$ cat src/rtl/corr_pkg.sv
// Shared types and constants for the correlation peak search block.
package corr_pkg;

    localparam int unsigned COORD_W = 13;
    localparam int unsigned SCORE_W = 32;

    // Off-window coordinate used to force both scorer inputs to change.
    localparam logic [COORD_W-1:0] PARK_COORD = 13'h1FFF;

    typedef enum logic [2:0] {
        StIdle,
        StPark,
        StLaunch,
        StSettle,
        StWait,
        StLatch,
        StCompare,
        StDone
    } state_e;

endpackage

$ cat src/rtl/corr_best_tracker.sv
// Best-candidate tracker: keeps the first or strictly higher score seen in a scan.
module corr_best_tracker
    import corr_pkg::*;
(
    input  logic               clk_i,
    input  logic               rst_i,
    input  logic               start_i,
    input  logic               cmp_en_i,
    input  logic [COORD_W-1:0] x_i,
    input  logic [COORD_W-1:0] y_i,
    input  logic [SCORE_W-1:0] score_i,
    output logic [COORD_W-1:0] best_x_o,
    output logic [COORD_W-1:0] best_y_o,
    output logic [SCORE_W-1:0] best_score_o
);

    logic               first_q, first_d;
    logic [COORD_W-1:0] best_x_q, best_x_d;
    logic [COORD_W-1:0] best_y_q, best_y_d;
    logic [SCORE_W-1:0] best_score_q, best_score_d;

    // Next-state: the first compare of a scan always wins, later ones need a strictly greater score.
    always_comb begin
        first_d      = first_q;
        best_x_d     = best_x_q;
        best_y_d     = best_y_q;
        best_score_d = best_score_q;
        if (start_i) begin
            first_d = 1'b1;
        end else if (cmp_en_i) begin
            if (first_q || (score_i > best_score_q)) begin
                best_x_d     = x_i;
                best_y_d     = y_i;
                best_score_d = score_i;
            end
            first_d = 1'b0;
        end
    end

    // Best-so-far registers.
    always_ff @(posedge clk_i or posedge rst_i) begin
        if (rst_i) begin
            first_q      <= 1'b0;
            best_x_q     <= '0;
            best_y_q     <= '0;
            best_score_q <= '0;
        end else begin
            first_q      <= first_d;
            best_x_q     <= best_x_d;
            best_y_q     <= best_y_d;
            best_score_q <= best_score_d;
        end
    end

    assign best_x_o     = best_x_q;
    assign best_y_o     = best_y_q;
    assign best_score_o = best_score_q;

endmodule

$ cat src/rtl/corr_peak_search.sv
// Raster scan controller for the correlation scorer with peak picking.
module corr_peak_search
    import corr_pkg::*;
#(
    parameter int unsigned X_MIN      = 0,
    parameter int unsigned X_MAX      = 63,
    parameter int unsigned Y_MIN      = 0,
    parameter int unsigned Y_MAX      = 47,
    parameter int unsigned STEP       = 1,
    parameter int unsigned SETTLE_CYC = 2,
    parameter int unsigned SCORE_LAT  = 1,
    parameter int unsigned TIMEOUT    = 1 << 20
) (
    input  logic               iCLK,
    input  logic               iRST,
    input  logic               iStart,
    output logic [COORD_W-1:0] oXstart,
    output logic [COORD_W-1:0] oYstart,
    input  logic               iCorrFinished,
    input  logic [SCORE_W-1:0] iCorrScore,
    output logic               oBusy,
    output logic               oDone,
    output logic               oTimeout,
    output logic [COORD_W-1:0] oBestX,
    output logic [COORD_W-1:0] oBestY,
    output logic [SCORE_W-1:0] oBestScore
);

    state_e             state_q, state_d;
    logic [COORD_W-1:0] cur_x_q, cur_x_d;
    logic [COORD_W-1:0] cur_y_q, cur_y_d;
    logic [COORD_W-1:0] xs_q, xs_d;
    logic [COORD_W-1:0] ys_q, ys_d;
    logic [31:0]        cnt_q, cnt_d;
    logic [SCORE_W-1:0] score_q, score_d;
    logic               timeout_q, timeout_d;
    logic               start_scan;
    logic               cmp_en;
    // One extra bit so the +STEP carry near the top of the coordinate range cannot wrap.
    logic [COORD_W:0]   nx;
    logic [COORD_W:0]   ny;

    assign nx = {1'b0, cur_x_q} + 14'(STEP);
    assign ny = {1'b0, cur_y_q} + 14'(STEP);

    // Next-state and datapath control for the scan FSM.
    always_comb begin
        state_d    = state_q;
        cur_x_d    = cur_x_q;
        cur_y_d    = cur_y_q;
        xs_d       = xs_q;
        ys_d       = ys_q;
        cnt_d      = cnt_q;
        score_d    = score_q;
        timeout_d  = timeout_q;
        start_scan = 1'b0;
        cmp_en     = 1'b0;
        case (state_q)
            StIdle: begin
                if (iStart) begin
                    cur_x_d    = 13'(X_MIN);
                    cur_y_d    = 13'(Y_MIN);
                    timeout_d  = 1'b0;
                    start_scan = 1'b1;
                    xs_d       = PARK_COORD;
                    ys_d       = PARK_COORD;
                    state_d    = StPark;
                end
            end
            StPark: begin
                xs_d    = cur_x_q;
                ys_d    = cur_y_q;
                state_d = StLaunch;
            end
            StLaunch: begin
                cnt_d   = '0;
                state_d = (SETTLE_CYC == 0) ? StWait : StSettle;
            end
            StSettle: begin
                // The finished flag may still be high from the previous candidate here.
                if (cnt_q == 32'(SETTLE_CYC - 1)) begin
                    cnt_d   = '0;
                    state_d = StWait;
                end else begin
                    cnt_d = cnt_q + 32'd1;
                end
            end
            StWait: begin
                if (iCorrFinished) begin
                    cnt_d = '0;
                    if (SCORE_LAT == 0) begin
                        score_d = iCorrScore;
                        state_d = StCompare;
                    end else begin
                        state_d = StLatch;
                    end
                end else if (cnt_q >= 32'(TIMEOUT - 1)) begin
                    timeout_d = 1'b1;
                    state_d   = StDone;
                end else begin
                    cnt_d = cnt_q + 32'd1;
                end
            end
            StLatch: begin
                if (cnt_q == 32'(SCORE_LAT - 1)) begin
                    score_d = iCorrScore;
                    state_d = StCompare;
                end else begin
                    cnt_d = cnt_q + 32'd1;
                end
            end
            StCompare: begin
                cmp_en = 1'b1;
                if (nx > 14'(X_MAX)) begin
                    cur_x_d = 13'(X_MIN);
                    cur_y_d = ny[COORD_W-1:0];
                    if (ny > 14'(Y_MAX)) begin
                        state_d = StDone;
                    end else begin
                        xs_d    = PARK_COORD;
                        ys_d    = PARK_COORD;
                        state_d = StPark;
                    end
                end else begin
                    cur_x_d = nx[COORD_W-1:0];
                    xs_d    = PARK_COORD;
                    ys_d    = PARK_COORD;
                    state_d = StPark;
                end
            end
            StDone: begin
                state_d = StIdle;
            end
            default: begin
                state_d = StIdle;
            end
        endcase
    end

    // State, coordinate, counter and score registers.
    always_ff @(posedge iCLK or posedge iRST) begin
        if (iRST) begin
            state_q   <= StIdle;
            cur_x_q   <= '0;
            cur_y_q   <= '0;
            xs_q      <= PARK_COORD;
            ys_q      <= PARK_COORD;
            cnt_q     <= '0;
            score_q   <= '0;
            timeout_q <= 1'b0;
        end else begin
            state_q   <= state_d;
            cur_x_q   <= cur_x_d;
            cur_y_q   <= cur_y_d;
            xs_q      <= xs_d;
            ys_q      <= ys_d;
            cnt_q     <= cnt_d;
            score_q   <= score_d;
            timeout_q <= timeout_d;
        end
    end

    corr_best_tracker u_best (
        .clk_i       (iCLK),
        .rst_i       (iRST),
        .start_i     (start_scan),
        .cmp_en_i    (cmp_en),
        .x_i         (cur_x_q),
        .y_i         (cur_y_q),
        .score_i     (score_q),
        .best_x_o    (oBestX),
        .best_y_o    (oBestY),
        .best_score_o(oBestScore)
    );

    assign oXstart  = xs_q;
    assign oYstart  = ys_q;
    assign oBusy    = (state_q != StIdle) && (state_q != StDone);
    assign oDone    = (state_q == StDone);
    assign oTimeout = timeout_q;

endmodule

$ cat config.mk
export PLATFORM = ihp-sg13g2
export DESIGN_NAME = corr_peak_search
export DESIGN_NICKNAME = d
export VERILOG_FILES = /design/src/rtl/corr_pkg.sv /design/src/rtl/corr_best_tracker.sv /design/src/rtl/corr_peak_search.sv
export SDC_FILE = /design/constraint.sdc
export NUM_CORES = 1
export LEC_CHECK = 0
export BUFFER_PORTS_ARGS = -buffer_cell sg13g2_buf_2
export CAP_MARGIN = 10
export CORE_ASPECT_RATIO = 1.2
export CORE_UTILIZATION = 40
export CTS_CLUSTER_DIAMETER = 150
export DETAILED_ROUTE_END_ITERATION = 8
export PLACE_DENSITY = 0.73
export SKIP_LAST_GASP = 1
export SLEW_MARGIN = 30
export SYNTH_ARGS = -nofsm -noshare
export SYNTH_HDL_FRONTEND = slang
export SYNTH_SLANG_ARGS = --single-unit
export TNS_END_PERCENT = 20
$ cat constraint.sdc
create_clock -name iCLK -period 3 [get_ports iCLK]
set_input_delay 0.15 -clock iCLK [delete_from_list [all_inputs] [get_ports iCLK]]
set_output_delay 0.15 -clock iCLK [all_outputs]
set_load 0.01 [all_outputs]
## After elaboration in Yosys (flattened, before gate mapping)

Cells that the tools add are included.

- Output and inout port bits: 87
- Bits in registers: 179
- Word-level logic and storage cells: 89
- Bits of input ports: 36

- Bitwise gates (word level): 1
- Reduce and logical (&&, ||, !) cells: 18
- Multiplexer cells: 32
- Add/subtract/negate cells: 3
- Equality and inequality tests: 19
- $lt $le $gt $ge: 4

Operator list:

| operator | count |
|---|---|
| 32-bit 2-to-1 mux | 4 |
| 32-bit case mux with 4 select lines | 1 |
| 13-bit 2-to-1 mux | 6 |
| 13-bit case mux with 3 select lines | 2 |
| 13-bit case mux with 2 select lines | 2 |
| 32-bit by 1-bit adder with 32-bit output (second input constant) | 1 |
| 32-bit by 1-bit == test with 1-bit output (second input constant) | 1 |
| 32-bit by 20-bit >= comparator with 1-bit output (second input constant) | 1 |
| 32-bit greater-than comparator | 1 |
| 32-bit logical NOT | 1 |
| 13-bit by 1-bit adder with 14-bit output (second input constant) | 2 |
| 14-bit by 6-bit greater-than comparator with 1-bit output (second input constant) | 2 |
| 3-bit case mux with 8 select lines | 1 |
| 3-bit 2-to-1 mux | 7 |
| 2-bit inequality test (second input constant) | 7 |
| 3-bit == test (second input constant) | 4 |
| 3-bit inequality test (second input constant) | 4 |
| 3-bit AND reduction | 4 |
| 1-bit 2-to-1 mux | 8 |
| 4-bit AND reduction | 2 |
| 3-bit by 2-bit == test with 1-bit output (second input constant) | 2 |
| 2-bit nonzero test | 3 |
| 3-bit nonzero test | 2 |
| 2-bit AND reduction | 2 |
| other kinds (7) | 7 |

## Depth between registers and ports, before layout

Gate-level depths: netlist of the first run.

- Word-level depth: 5
- Gate-level depth with buffers: 12

## Cells and area by module

A second synthesis of the first run with hierarchy kept.

- Cells, all modules: 913
- Area total of the unflattened synthesis: 16,487.1 um^2

Modules (own cells, without submodules):

| module | sequential area each (um^2) | cells each | area each (um^2) | instances |
|---|---|---|---|---|
| corr_peak_search | 5,241.8 | 646 | 11,009.5 | 1 |
| corr_best_tracker | 2,890.3 | 267 | 5,477.6 | 1 |

## Worst setup path after synthesis of the first run

OpenSTA, ideal clock, no wires.

- Path kind: register -> register
- From: register u_best.best_score_q[26] (netlist: u_best.best_score_o[26])
- To: register u_best.best_y_q[5] (netlist: u_best.best_y_o[5])
- Cell stages (with the launch flop): 12
- Setup slack: 1.372 ns
- Arrival time: 1.506 ns
- Path buffers: 2
- Data required time: 2.878 ns
- Clock period less this slack: 1.628 ns
- Cells stage by stage: dfrbpq_1 xnor2_1 nand4_1 or4_1 nor4_2 nand2b_1 o21ai_1 and2_1 a21oi_1 buf_4 buf_8 mux2_1

- Word-level cells in the longest chain between the ends: 3

RTL lines:

| item | RTL line | RTL |
|---|---|---|
| from (decl) | corr_best_tracker.sv:20 | `logic [SCORE_W-1:0] best_score_q, best_score_d;` |
| from (signal assigned) | corr_best_tracker.sv:51 | `best_score_q <= best_score_d;` |
| 32-bit greater-than comparator | corr_best_tracker.sv:31 | `if (first_q \|\| (score_i > best_score_q)) begin` |
| 1-bit logical OR | corr_best_tracker.sv:31 |  |
| 3-bit AND reduction (no source line) | - |  |
| to (signal assigned) | corr_best_tracker.sv:50 | `best_y_q <= best_y_d;` |
| to (decl) | corr_best_tracker.sv:19 | `logic [COORD_W-1:0] best_y_q, best_y_d;` |

Every way passes these cells.
A chain may end at the register's enable or synchronous reset.

## Worst setup path in the final report of the first run

- From: register u_best.best_score_q[26] (netlist: u_best.best_score_o[26])
- To: register u_best.best_y_q[0] (netlist: u_best.best_y_o[0])

Same word-level chain as after synthesis.

==> results of run 1 <==
-- where the power goes --
group	total, W	switching, W	internal (W)
Clock	0.00228	0.000702	0.00158
Sequential	0.00281	0.0000168	0.00280
Combinational	0.000120	0.0000558	0.0000639
Total	0.00521	0.000775	0.00444
-- registers in the layout, indices dropped and copies added, names as in the netlist --
register / cells
cnt_q: 32
u_best.best_score_o: 32
oYstart: 13
cur_x_q: 6
u_best.best_y_o: 13
oXstart: 7
state_q: 3
score_q: 32
oTimeout: 1
cur_y_q: 13
u_best.best_x_o: 6
u_best.first_q: 1
-- path summary, 6_finish.rpt --
path	slack [ns]	endpoint	depth (start not counted)
setup / recovery	0.70	u_best.best_y_o[0]	11
hold / removal	0.04	u_best.best_score_o[6]	2
setup reg to reg	0.70	u_best.best_y_o[0]	11
hold reg to reg	0.28	oYstart[10]	2
max in group asynchronous	1.95	u_best.best_y_o[7]	7
min in group iCLK	0.07	oTimeout	3
-- placed cells by master (no fill, tap or decap), types with 4 or more instances in the layout --
cell	netlist	layout
and2_1	14	14
and3_1	4	4
nand2b_1	30	30
buf_1	24	54
nor3_1	9	9
buf_2	14	120
tielo	1	7
nor2b_1	14	14
dfrbpq_1	159	159
inv_1	54	54
buf_16	0	16
a221oi_1	4	4
nand2_1	62	62
a22oi_1	4	4
nand3_1	29	29
buf_8	11	33
mux2_1	84	84
nor2_1	49	49
nand4_1	10	10
dlygate4sd3_1	0	32
o21ai_1	111	111
a21o_1	8	8
nor4_1	16	16
xnor2_1	22	22
xor2_1	10	10
a21oi_1	40	40
-- cell type report --
class | instances | area [µm²]
clock inverters | 1 | 5.44
clock buffers | 49 | 1500
multi-input cells | 541 | 5860
repair buffers | 206 | 2000
flip-flops and latches | 159 | 7790
fillers | 2028 | 18700
inverters | 54 | 296
tie cells | 7 | 50.8
-- cells by family after synthesis --
group                     after synthesis  share of synthesized area [%]
DFF                                   159                           53.1
other                                   1                         0.0495
and+or+nand+nor                       257                           15.6
AOI/OAI and AO/OA                     168                           10.8
buffers and inverters                 114                           6.91
xor gates and xnor gates               32                           3.17
muxes                                  84                           10.4
-- metrics by stage --
| step | std cells | utilization [%] | hold slack, ns | total power [W] |
|---|---|---|---|---|
| finish | 1017 | 48.3 | 0.0439 | 0.00521 |
| global route | 1017 | 48.3 | 0.0305 | 0.00534 |
| CTS | 1017 | 48.3 | 0.0375 | 0.00522 |
| detailed placement | 935 | 42.7 | 0.277 | 0.00293 |
| global placement | 935 | 42.7 | 0.273 | 0.00292 |
| floorplan | 821 | - | 0.263 | 0.00289 |
-- critical path, stage by stage, from the launching register on --
cell and delay, ns:
dfrbpq_1 0.24, xnor2_1 0.12, nand4_1 0.13, or4_1 0.27, nor4_2 0.18, nand2b_1 0.10
o21ai_1 0.05, and2_1 0.10, a21oi_1 0.30, buf_1 0.27, buf_1 0.21, mux2_1 0.21
-- per-layer routing --
metal   part of all wire [%]  vias up  track usage, %
Metal5                 0.054        -               0
Metal1                     -     3303               -
Metal3                    42       65            10.3
Metal4                   1.1        4          0.0265
Metal2                    57     2936            19.1
==> flow_metrics.py, run 1 <==
metrics = {
    "drt": {
        "metal2_length_mm": 15.8,
        "vias": 6308,
        "wl_metal3_mm": 11.5,
        "firstDrtPassIters": 4,
        "vias_per_cell": 6.20,
        "route.antenna.remaining_nets": 0,
        "metal4_length_um": 315,
        "routed_wl_mm": 27.6,
        "drt-initial-drc-count": 315,
        "wire_per_inst_um": 27.1,
        "drc": 0,
    },
    "sta": {
        "finalCriticalPeriod_ns": 2.30,
        "finalMaxSlewViolations": 0,
        "maxSlewHeadroom_pct": 84.7,
        "drv_fanout": 1,
        "max_freq_ghz": 0.435,
        "rsz0062_at_grt": "false",
        "worst_slack_ns": 0.702,
        "finClkSkew_ns": 0.0111,
        "setup_viol": 0,
        "finalSetupTns_ns": 0,
        "fin_crit_sh_pct": 76.6,
        "worst_slew_pin_slew_ns": 0.384,
        "hold_viol_final": 0,
    },
    "power": {
        "ir_drop_uv": 8500,
        "powerDensity_nw_per_um2": 298,
        "p_leak_nw": 1300,
    },
    "yosys": {
        "syn_inst": 815,
        "synth_top_area_share_pct": 53.1,
        "yosysSeqAreaShare_pct": 53.1,
        "synth.avg_cell_area_um2": 18.0,
        "synth_warnings": 1,
        "ys.flop_type": "dfrbpq_1",
        "synth.most_common_cell": "dfrbpq_1",
        "synth_area_leaders": "dfrbpq_1 (53%), mux2_1 (10%), o21ai_1 (6.9%)",
        "synth.cell_area_um2": 14700,
        "yosysUniqueCellTypes": 37,
        "synth-seq-cells": 159,
        "synth_largest_area_cell": "dfrbpq_1",
        "synth_common_cells": "dfrbpq_1 (159), o21ai_1 (111), mux2_1 (84)",
    },
    "placement": {
        "place_area_um2": 15500,
        "place.gp.congestion": 0.509,
        "place_worst_setup_slack_ns": 0.702,
        "portBuffers": 115,
        "dp_hpwl_mm": 20.5,
    },
    "global_routing": {
        "grt_pass1_wl_mm": 42.8,
        "antenna_found_initial": 0,
        "overflow": 0,
        "grt_usage_pct": 7.09,
        "grt_max_degree": 17,
        "grt_pass1_vias": 6398,
    },
    "status": {
        "violations": "fanout limit",
        "status": "complete, but fails checks",
    },
    "critical_path": {
        "crit_fanout": 8,
        "critical_path_class": "flop to flop",
        "cp.required_ns": 3.24,
        "start_kind": "flop",
        "crit_start": "u_best.best_score_o[26]",
        "r2r-start": "u_best.best_score_o[26]",
        "arrival_ns": 2.54,
        "end_kind": "flop",
    },
    "clock_tree": {
        "clk_latency_ns": 0.37,
        "cts.path.max_buffers": 3,
        "cts_tree": "built",
        "clk_pin_slew_ns": 0.03,
        "clock_sinks": 159,
        "root_buffer": "buf_8",
        "htree_levels": 5,
        "cts_resized": 0,
        "cts_hold_buf": 32,
        "postCtsSetupRepairBufs": 0,
        "cts_buffers": 49,
    },
    "floorplanning": {
        "ioPinCount": 123,
        "initial_core_util_pct": 40.5,
        "die-area_um2": 51400,
        "tap_cells": 0,
        "die_w_um": 210,
        "core_um2": 36200,
        "row_count": 55,
        "die_h_um": 245,
    },
    "layout": {
        "antenna_cells": 0,
        "finish.net_count": 1054,
        "area_growth_pct": 19.3,
        "fin_area_um2": 17500,
        "layout-drive-gt1-share_pct": 17.8,
    },
    "job": {
        "maxCapViolCount": 0,
    },
    "worst_hold_path": {
        "hp-class": "primary input to asynchronous set/reset pin",
    },
}
No activity file was read; power rests on OpenSTA's default activity.
==> run 2: changes to the inputs <==
Settings changed: PLACE_DENSITY 0.73 to 0.71.
Clock period 3 ns to 2.3 ns, I/O delays scaled along.
==> run 2 against run 1 <==
Register-to-register slack worse by 0.41 ns. Via count is 0.54% lower. Clock skew decreased by 0.0014 ns. Global-route usage up 0.14 points. Core utilization up 0.055 points. Worst hold slack got worse by 0.0039 ns. Fmax increased by 14%. The run still ends with fanout limit unresolved. Total power increased by 30%. Largest power group unchanged. Critical path depth unchanged. Largest cell class unchanged. Wire length decreased by 0.20%.
==> flow_metrics.py, run 2 (synthesized netlist as in run 1, its figures left out) <==
metrics = {
    "status": {
        "status": "complete, but fails checks",
        "violations": "fanout limit",
    },
    "drt": {
        "drt-initial-drc-count": 321,
        "vias_per_cell": 6.15,
        "metal2_length_mm": 15.6,
        "firstDrtPassIters": 4,
        "routed_wl_mm": 27.5,
        "metal4_length_um": 682,
        "route.antenna.remaining_nets": 0,
        "drc": 0,
        "wire_per_inst_um": 27.0,
        "wl_metal3_mm": 11.3,
        "vias": 6274,
    },
    "global_routing": {
        "grt_pass1_wl_mm": 43.2,
        "grt_pass1_vias": 6378,
        "antenna_found_initial": 0,
        "grt_usage_pct": 7.24,
        "overflow": 0,
        "grt_max_degree": 17,
    },
    "critical_path": {
        "critPathTopFamily": "simple AND/OR/NAND/NOR gates",
        "crit_buf_inv": 2,
        "crit_slowest_cell": "nor4_1",
        "cp.required_ns": 2.55,
        "arrival_ns": 2.26,
        "crit_chain": "xnor2_1, nand4_1, nor4_1, o21ai_1, nand4_1, o21ai_1, and2_1, a21oi_1, buf_2, buf_1, mux2_1",
        "start_kind": "flop",
        "crit_fanout": 8,
        "crit_path_max_incr_delay_ns": 0.32,
        "critical_path_class": "flop to flop",
        "end_kind": "flop",
    },
    "layout": {
        "finish.utilization_pct": 48.4,
        "fillerInstances": 2021,
        "layout_commonest_cell": "dfrbpq_1",
        "layout-drive-gt1-share_pct": 17.6,
        "multi_input_area_um2": 5860,
        "finish.net_count": 1057,
        "antenna_cells": 0,
        "seq_area_um2": 7790,
        "final_cell_mix": "dfrbpq_1 (159), buf_2 (119), o21ai_1 (111)",
        "area_growth_pct": 19.5,
        "finalNonFillerCells": 1020,
    },
    "clock_tree": {
        "cts.path.max_buffers": 3,
        "cts_tree": "built",
        "htree_levels": 5,
        "cts_buffers": 49,
        "root_buffer": "buf_8",
        "cts_resized": 0,
        "clk_latency_ns": 0.37,
        "clock_sinks": 159,
        "clk_pin_slew_ns": 0.02,
    },
    "placement": {
        "place_inst": 938,
        "portBuffers": 115,
        "place.gp.congestion": 0.505,
        "dp_hpwl_mm": 20.7,
    },
    "worst_hold_path": {
        "hp-class": "primary input to flop",
    },
    "floorplanning": {
        "initial_core_util_pct": 40.5,
        "die_h_um": 245,
        "row_count": 55,
        "tap_cells": 0,
        "ioPinCount": 123,
        "die-area_um2": 51400,
        "core_um2": 36200,
        "die_w_um": 210,
    },
    "sta": {
        "rsz0062_at_grt": "false",
        "fin_crit_sh_pct": 87.5,
        "finalSetupTns_ns": 0,
        "finalMaxSlewViolations": 0,
        "drv_fanout": 1,
        "hold_viol_final": 0,
        "finalCriticalPeriod_ns": 2.01,
        "finClkSkew_ns": 0.00963,
        "setup_viol": 0,
        "maxSlewHeadroom_pct": 85.6,
        "max_freq_ghz": 0.497,
        "hold_slack_ns": 0.0401,
        "worst_slew_pin_slew_ns": 0.362,
    },
    "power": {
        "ir_drop_uv": 2390,
        "powerDensity_nw_per_um2": 387,
        "p_leak_nw": 1300,
    },
    "job": {
        "maxCapViolCount": 0,
    },
}
==> run 2: changes by cell type in the layout (fill, tap and decap cells not counted) <==
| cell | change |
|---|---|
| buf_2 | -1 |
| buf_1 | +4 |
==> run 2: path summary, 6_finish.rpt <==
check / slack (ns) / cells after the start / to / from
min in group asynchronous: 0.15 / 3 / score_q[6] / iRST
worst min register to register: 0.29 / 2 / oYstart[6] / oYstart[6]
max in group asynchronous: 1.57 / 5 / u_best.best_y_o[11] / iRST
worst max register to register: 0.29 / 11 / u_best.best_x_o[2] / u_best.best_score_o[14]
worst min-delay path: 0.04 / 3 / oTimeout / iStart
worst max-delay path: 0.29 / 11 / u_best.best_x_o[2] / u_best.best_score_o[14]
==> run 2: power by group <==
part	total (W)	internal, W	switching (W)
registers	0.00367	0.00365	0.0000210
logic	0.000156	0.0000833	0.0000724
clock network	0.00297	0.00206	0.000904
total	0.00679	0.00579	0.000997
==> run 2: area by class of cell <==
type                            instances  area share [%]
Sequential cell                       159            44.4
Clock inverter                          1          0.0311
Inverter                               54            1.69
Tie cell                                7           0.290
Multi-Input combinational cell        541            33.4
Timing Repair Buffer                  209            11.5
Clock buffer                           49            8.58
==> run 2: stage by stage <==
| step | setup slack [ns] | total power, W | instance area, µm² |
|---|---|---|---|
| after floorplan | 0.598 | 0.00377 | 14700 |
| after global placement | 0.305 | 0.00381 | 15500 |
| after detailed placement | 0.251 | 0.00382 | 15500 |
| after CTS | 0.258 | 0.00682 | 17500 |
| after global routing | 0.0515 | 0.00696 | 17500 |
| final | 0.288 | 0.00679 | 17500 |
==> run 2: what timing repair did <==
item | 4_1_cts | 5_1_grt
endpoints found under the hold margin | 32 | 0
hold buffers | 32 | 0
setup buffers | 0 | 0
==> run 2: routing by layer <==
metal / track usage, % / part of all wire, %
Metal5: 0 / 0
Metal3: 10.3 / 41
Metal2: 19.9 / 57
Metal4: 0 / 2.5
==> run 2: worst min-delay path, cell delays in order <==
cell and delay [ns]:
buf_2 0.08, nor2b_1 0.08, a22oi_1 0.06
==> run 3: changes to the inputs <==
Settings changed: CORE_ASPECT_RATIO 1.2 to not set.
==> run 3 against run 2 <==
The flow still finishes with violations (fanout limit). Wire length shrank 1.2%. Non-clock buffer count increased by 2. Final cell count increased by 0.20%. Flip-flop and latch count unchanged. Register-to-register slack got worse by 0.06 ns. Critical path depth is the same. Total power rose by 0.18%. Core utilization is 0.30 points higher. Die area shrank 0.11%. Critical path type unchanged. Critical endpoint is now u_best.best_score_o[5]. Largest cell class unchanged. Largest power group unchanged. Highest routed layer unchanged.
==> flow_metrics.py, run 3 (synthesized netlist as in run 1, its figures left out) <==
metrics = {
    "drt": {
        "firstDrtPassIters": 4,
        "wl_metal3_mm": 12.0,
        "route.antenna.remaining_nets": 0,
        "drt-initial-drc-count": 281,
        "routed_wl_mm": 27.2,
        "drc": 0,
        "vias_per_cell": 6.18,
        "top_layer": "Metal4",
        "metal4_length_um": 535,
        "metal2_length_mm": 14.7,
        "wire_per_inst_um": 26.6,
        "vias": 6317,
    },
    "floorplanning": {
        "die_w_um": 227,
        "die-area_um2": 51300,
        "core_um2": 36100,
        "row_count": 50,
        "tap_cells": 0,
        "initial_core_util_pct": 40.6,
        "ioPinCount": 123,
        "die_h_um": 227,
    },
    "sta": {
        "fin_crit_sh_pct": 90.2,
        "max_freq_ghz": 0.482,
        "maxSlewHeadroom_pct": 83.9,
        "worst_slack_ns": 0.225,
        "worst_slew_pin_slew_ns": 0.405,
        "finalCriticalPeriod_ns": 2.08,
        "hold_viol_final": 0,
        "finalSetupTns_ns": 0,
        "setup_viol": 0,
        "finalMaxSlewViolations": 0,
        "rsz0062_at_grt": "false",
        "finClkSkew_ns": 0.00835,
        "drv_fanout": 1,
    },
    "clock_tree": {
        "postCtsSetupRepairBufs": 0,
        "cts_buffers": 49,
        "cts.path.max_buffers": 3,
        "clk_latency_ns": 0.37,
        "htree_levels": 5,
        "cts_resized": 0,
        "clock_sinks": 159,
        "cts_hold_buf": 33,
        "clk_pin_slew_ns": 0.03,
        "cts_tree": "built",
        "root_buffer": "buf_8",
    },
    "critical_path": {
        "cp.required_ns": 2.55,
        "crit_fanout": 8,
        "end_kind": "flop",
        "arrival_ns": 2.32,
        "rrSetupSlack_ns": 0.22,
        "crit_path_max_incr_delay_ns": 0.27,
        "critical_path_class": "flop to flop",
        "rr_endpoint": "u_best.best_score_o[5]",
        "crit_slowest_cell": "or4_1",
        "start_kind": "flop",
        "r2r-start": "u_best.best_score_o[26]",
        "ff2ff_path_depth": 11,
        "crit_chain": "xnor2_1, nand4_1, or4_1, nor4_2, nand2b_1, o21ai_1, and2_1, a21oi_1, buf_1, buf_2, mux2_1",
    },
    "global_routing": {
        "grt_max_degree": 17,
        "grt_usage_pct": 7.04,
        "antenna_found_initial": 0,
        "overflow": 0,
        "grt_pass1_wl_mm": 42.7,
        "grt_pass1_vias": 6520,
    },
    "power": {
        "powerDensity_nw_per_um2": 387,
        "ir_drop_uv": 6800,
        "p_leak_nw": 1290,
    },
    "status": {
        "violations": "fanout limit",
        "status": "complete, but fails checks",
    },
    "placement": {
        "portBuffers": 115,
        "place_inst": 939,
        "dp_hpwl_mm": 20.3,
        "place.gp.congestion": 0.462,
        "place_worst_setup_slack_ns": 0.231,
    },
    "job": {
        "maxCapViolCount": 0,
    },
    "layout": {
        "area_growth_pct": 19.8,
        "antenna_cells": 0,
        "layout-drive-gt1-share_pct": 18.3,
        "final_cell_mix": "dfrbpq_1 (159), buf_2 (125), o21ai_1 (111)",
        "layout_commonest_cell": "dfrbpq_1",
        "finalNonFillerCells": 1022,
        "finish.net_count": 1059,
    },
    "worst_hold_path": {
        "min_to": "oTimeout",
        "holdPathStages": 3,
        "hp-class": "primary input to flop",
        "min_from": "iStart",
    },
}
[run 3: cell count changes in the layout (fill, tap and decap cells not counted), sizes merged]
cell         delta
dlygate4sd3     +1
buf             +1
[run 3: worst max path at each step]
stage | startpoint | end | slack (ns)
floorplan | iRST | cnt_q[0] | 0.60
CTS | u_best.best_score_o[26] | u_best.best_score_o[5] | 0.21
global placement | u_best.best_score_o[26] | u_best.best_score_o[10] | 0.27
finish | u_best.best_score_o[26] | u_best.best_score_o[5] | 0.22
global route | u_best.best_score_o[28] | u_best.best_score_o[9] | 0.06
detailed placement | u_best.best_score_o[26] | u_best.best_score_o[5] | 0.23
[run 3: area by class of cell]
class                   instances  area (µm²)
fillers                      2026       18500
flip-flops and latches        159        7790
multi-input cells             541        5860
repair buffers                211        2070
clock buffers                  49        1500
inverters                      54         296
tie cells                       7        50.8
clock inverters                 1        5.44
[run 3: metal layers]
metal,global-route usage [%],vias to the layer above
Metal1,-,3304
Metal2,17.5,2908
Metal3,11.3,105
Metal4,0.00854,0
Metal5,0,-
[run 3: per-stage QoR]
stage / utilization [%] / cell area [µm²] / power, W / hold WS (ns)
after global placement: 43.0 / 15500 / 0.00381 / 0.272
after floorplan: - / 14700 / 0.00377 / 0.246
after detailed placement: 43.0 / 15500 / 0.00382 / 0.278
final: 48.7 / 17600 / 0.00680 / 0.0252
after global routing: 48.7 / 17600 / 0.00698 / 0.00000847
after CTS: 48.7 / 17600 / 0.00683 / 0.00994
[run 3: report_power, final]
group | internal (W) | total, W | switching [W]
clock network | 0.00206 | 0.00298 | 0.000915
registers | 0.00365 | 0.00367 | 0.0000205
logic | 0.0000855 | 0.000158 | 0.0000720
[run 3: critical path: cells and delay by family, from the launching register on]
family / cells / cell delay, ns
and+or+nand+nor: 5 / 0.81
muxes: 1 / 0.19
AOI/OAI and AO/OA: 2 / 0.18
xor gates and xnor gates: 1 / 0.12
buffers and inverters: 2 / 0.44
DFF: 1 / 0.23
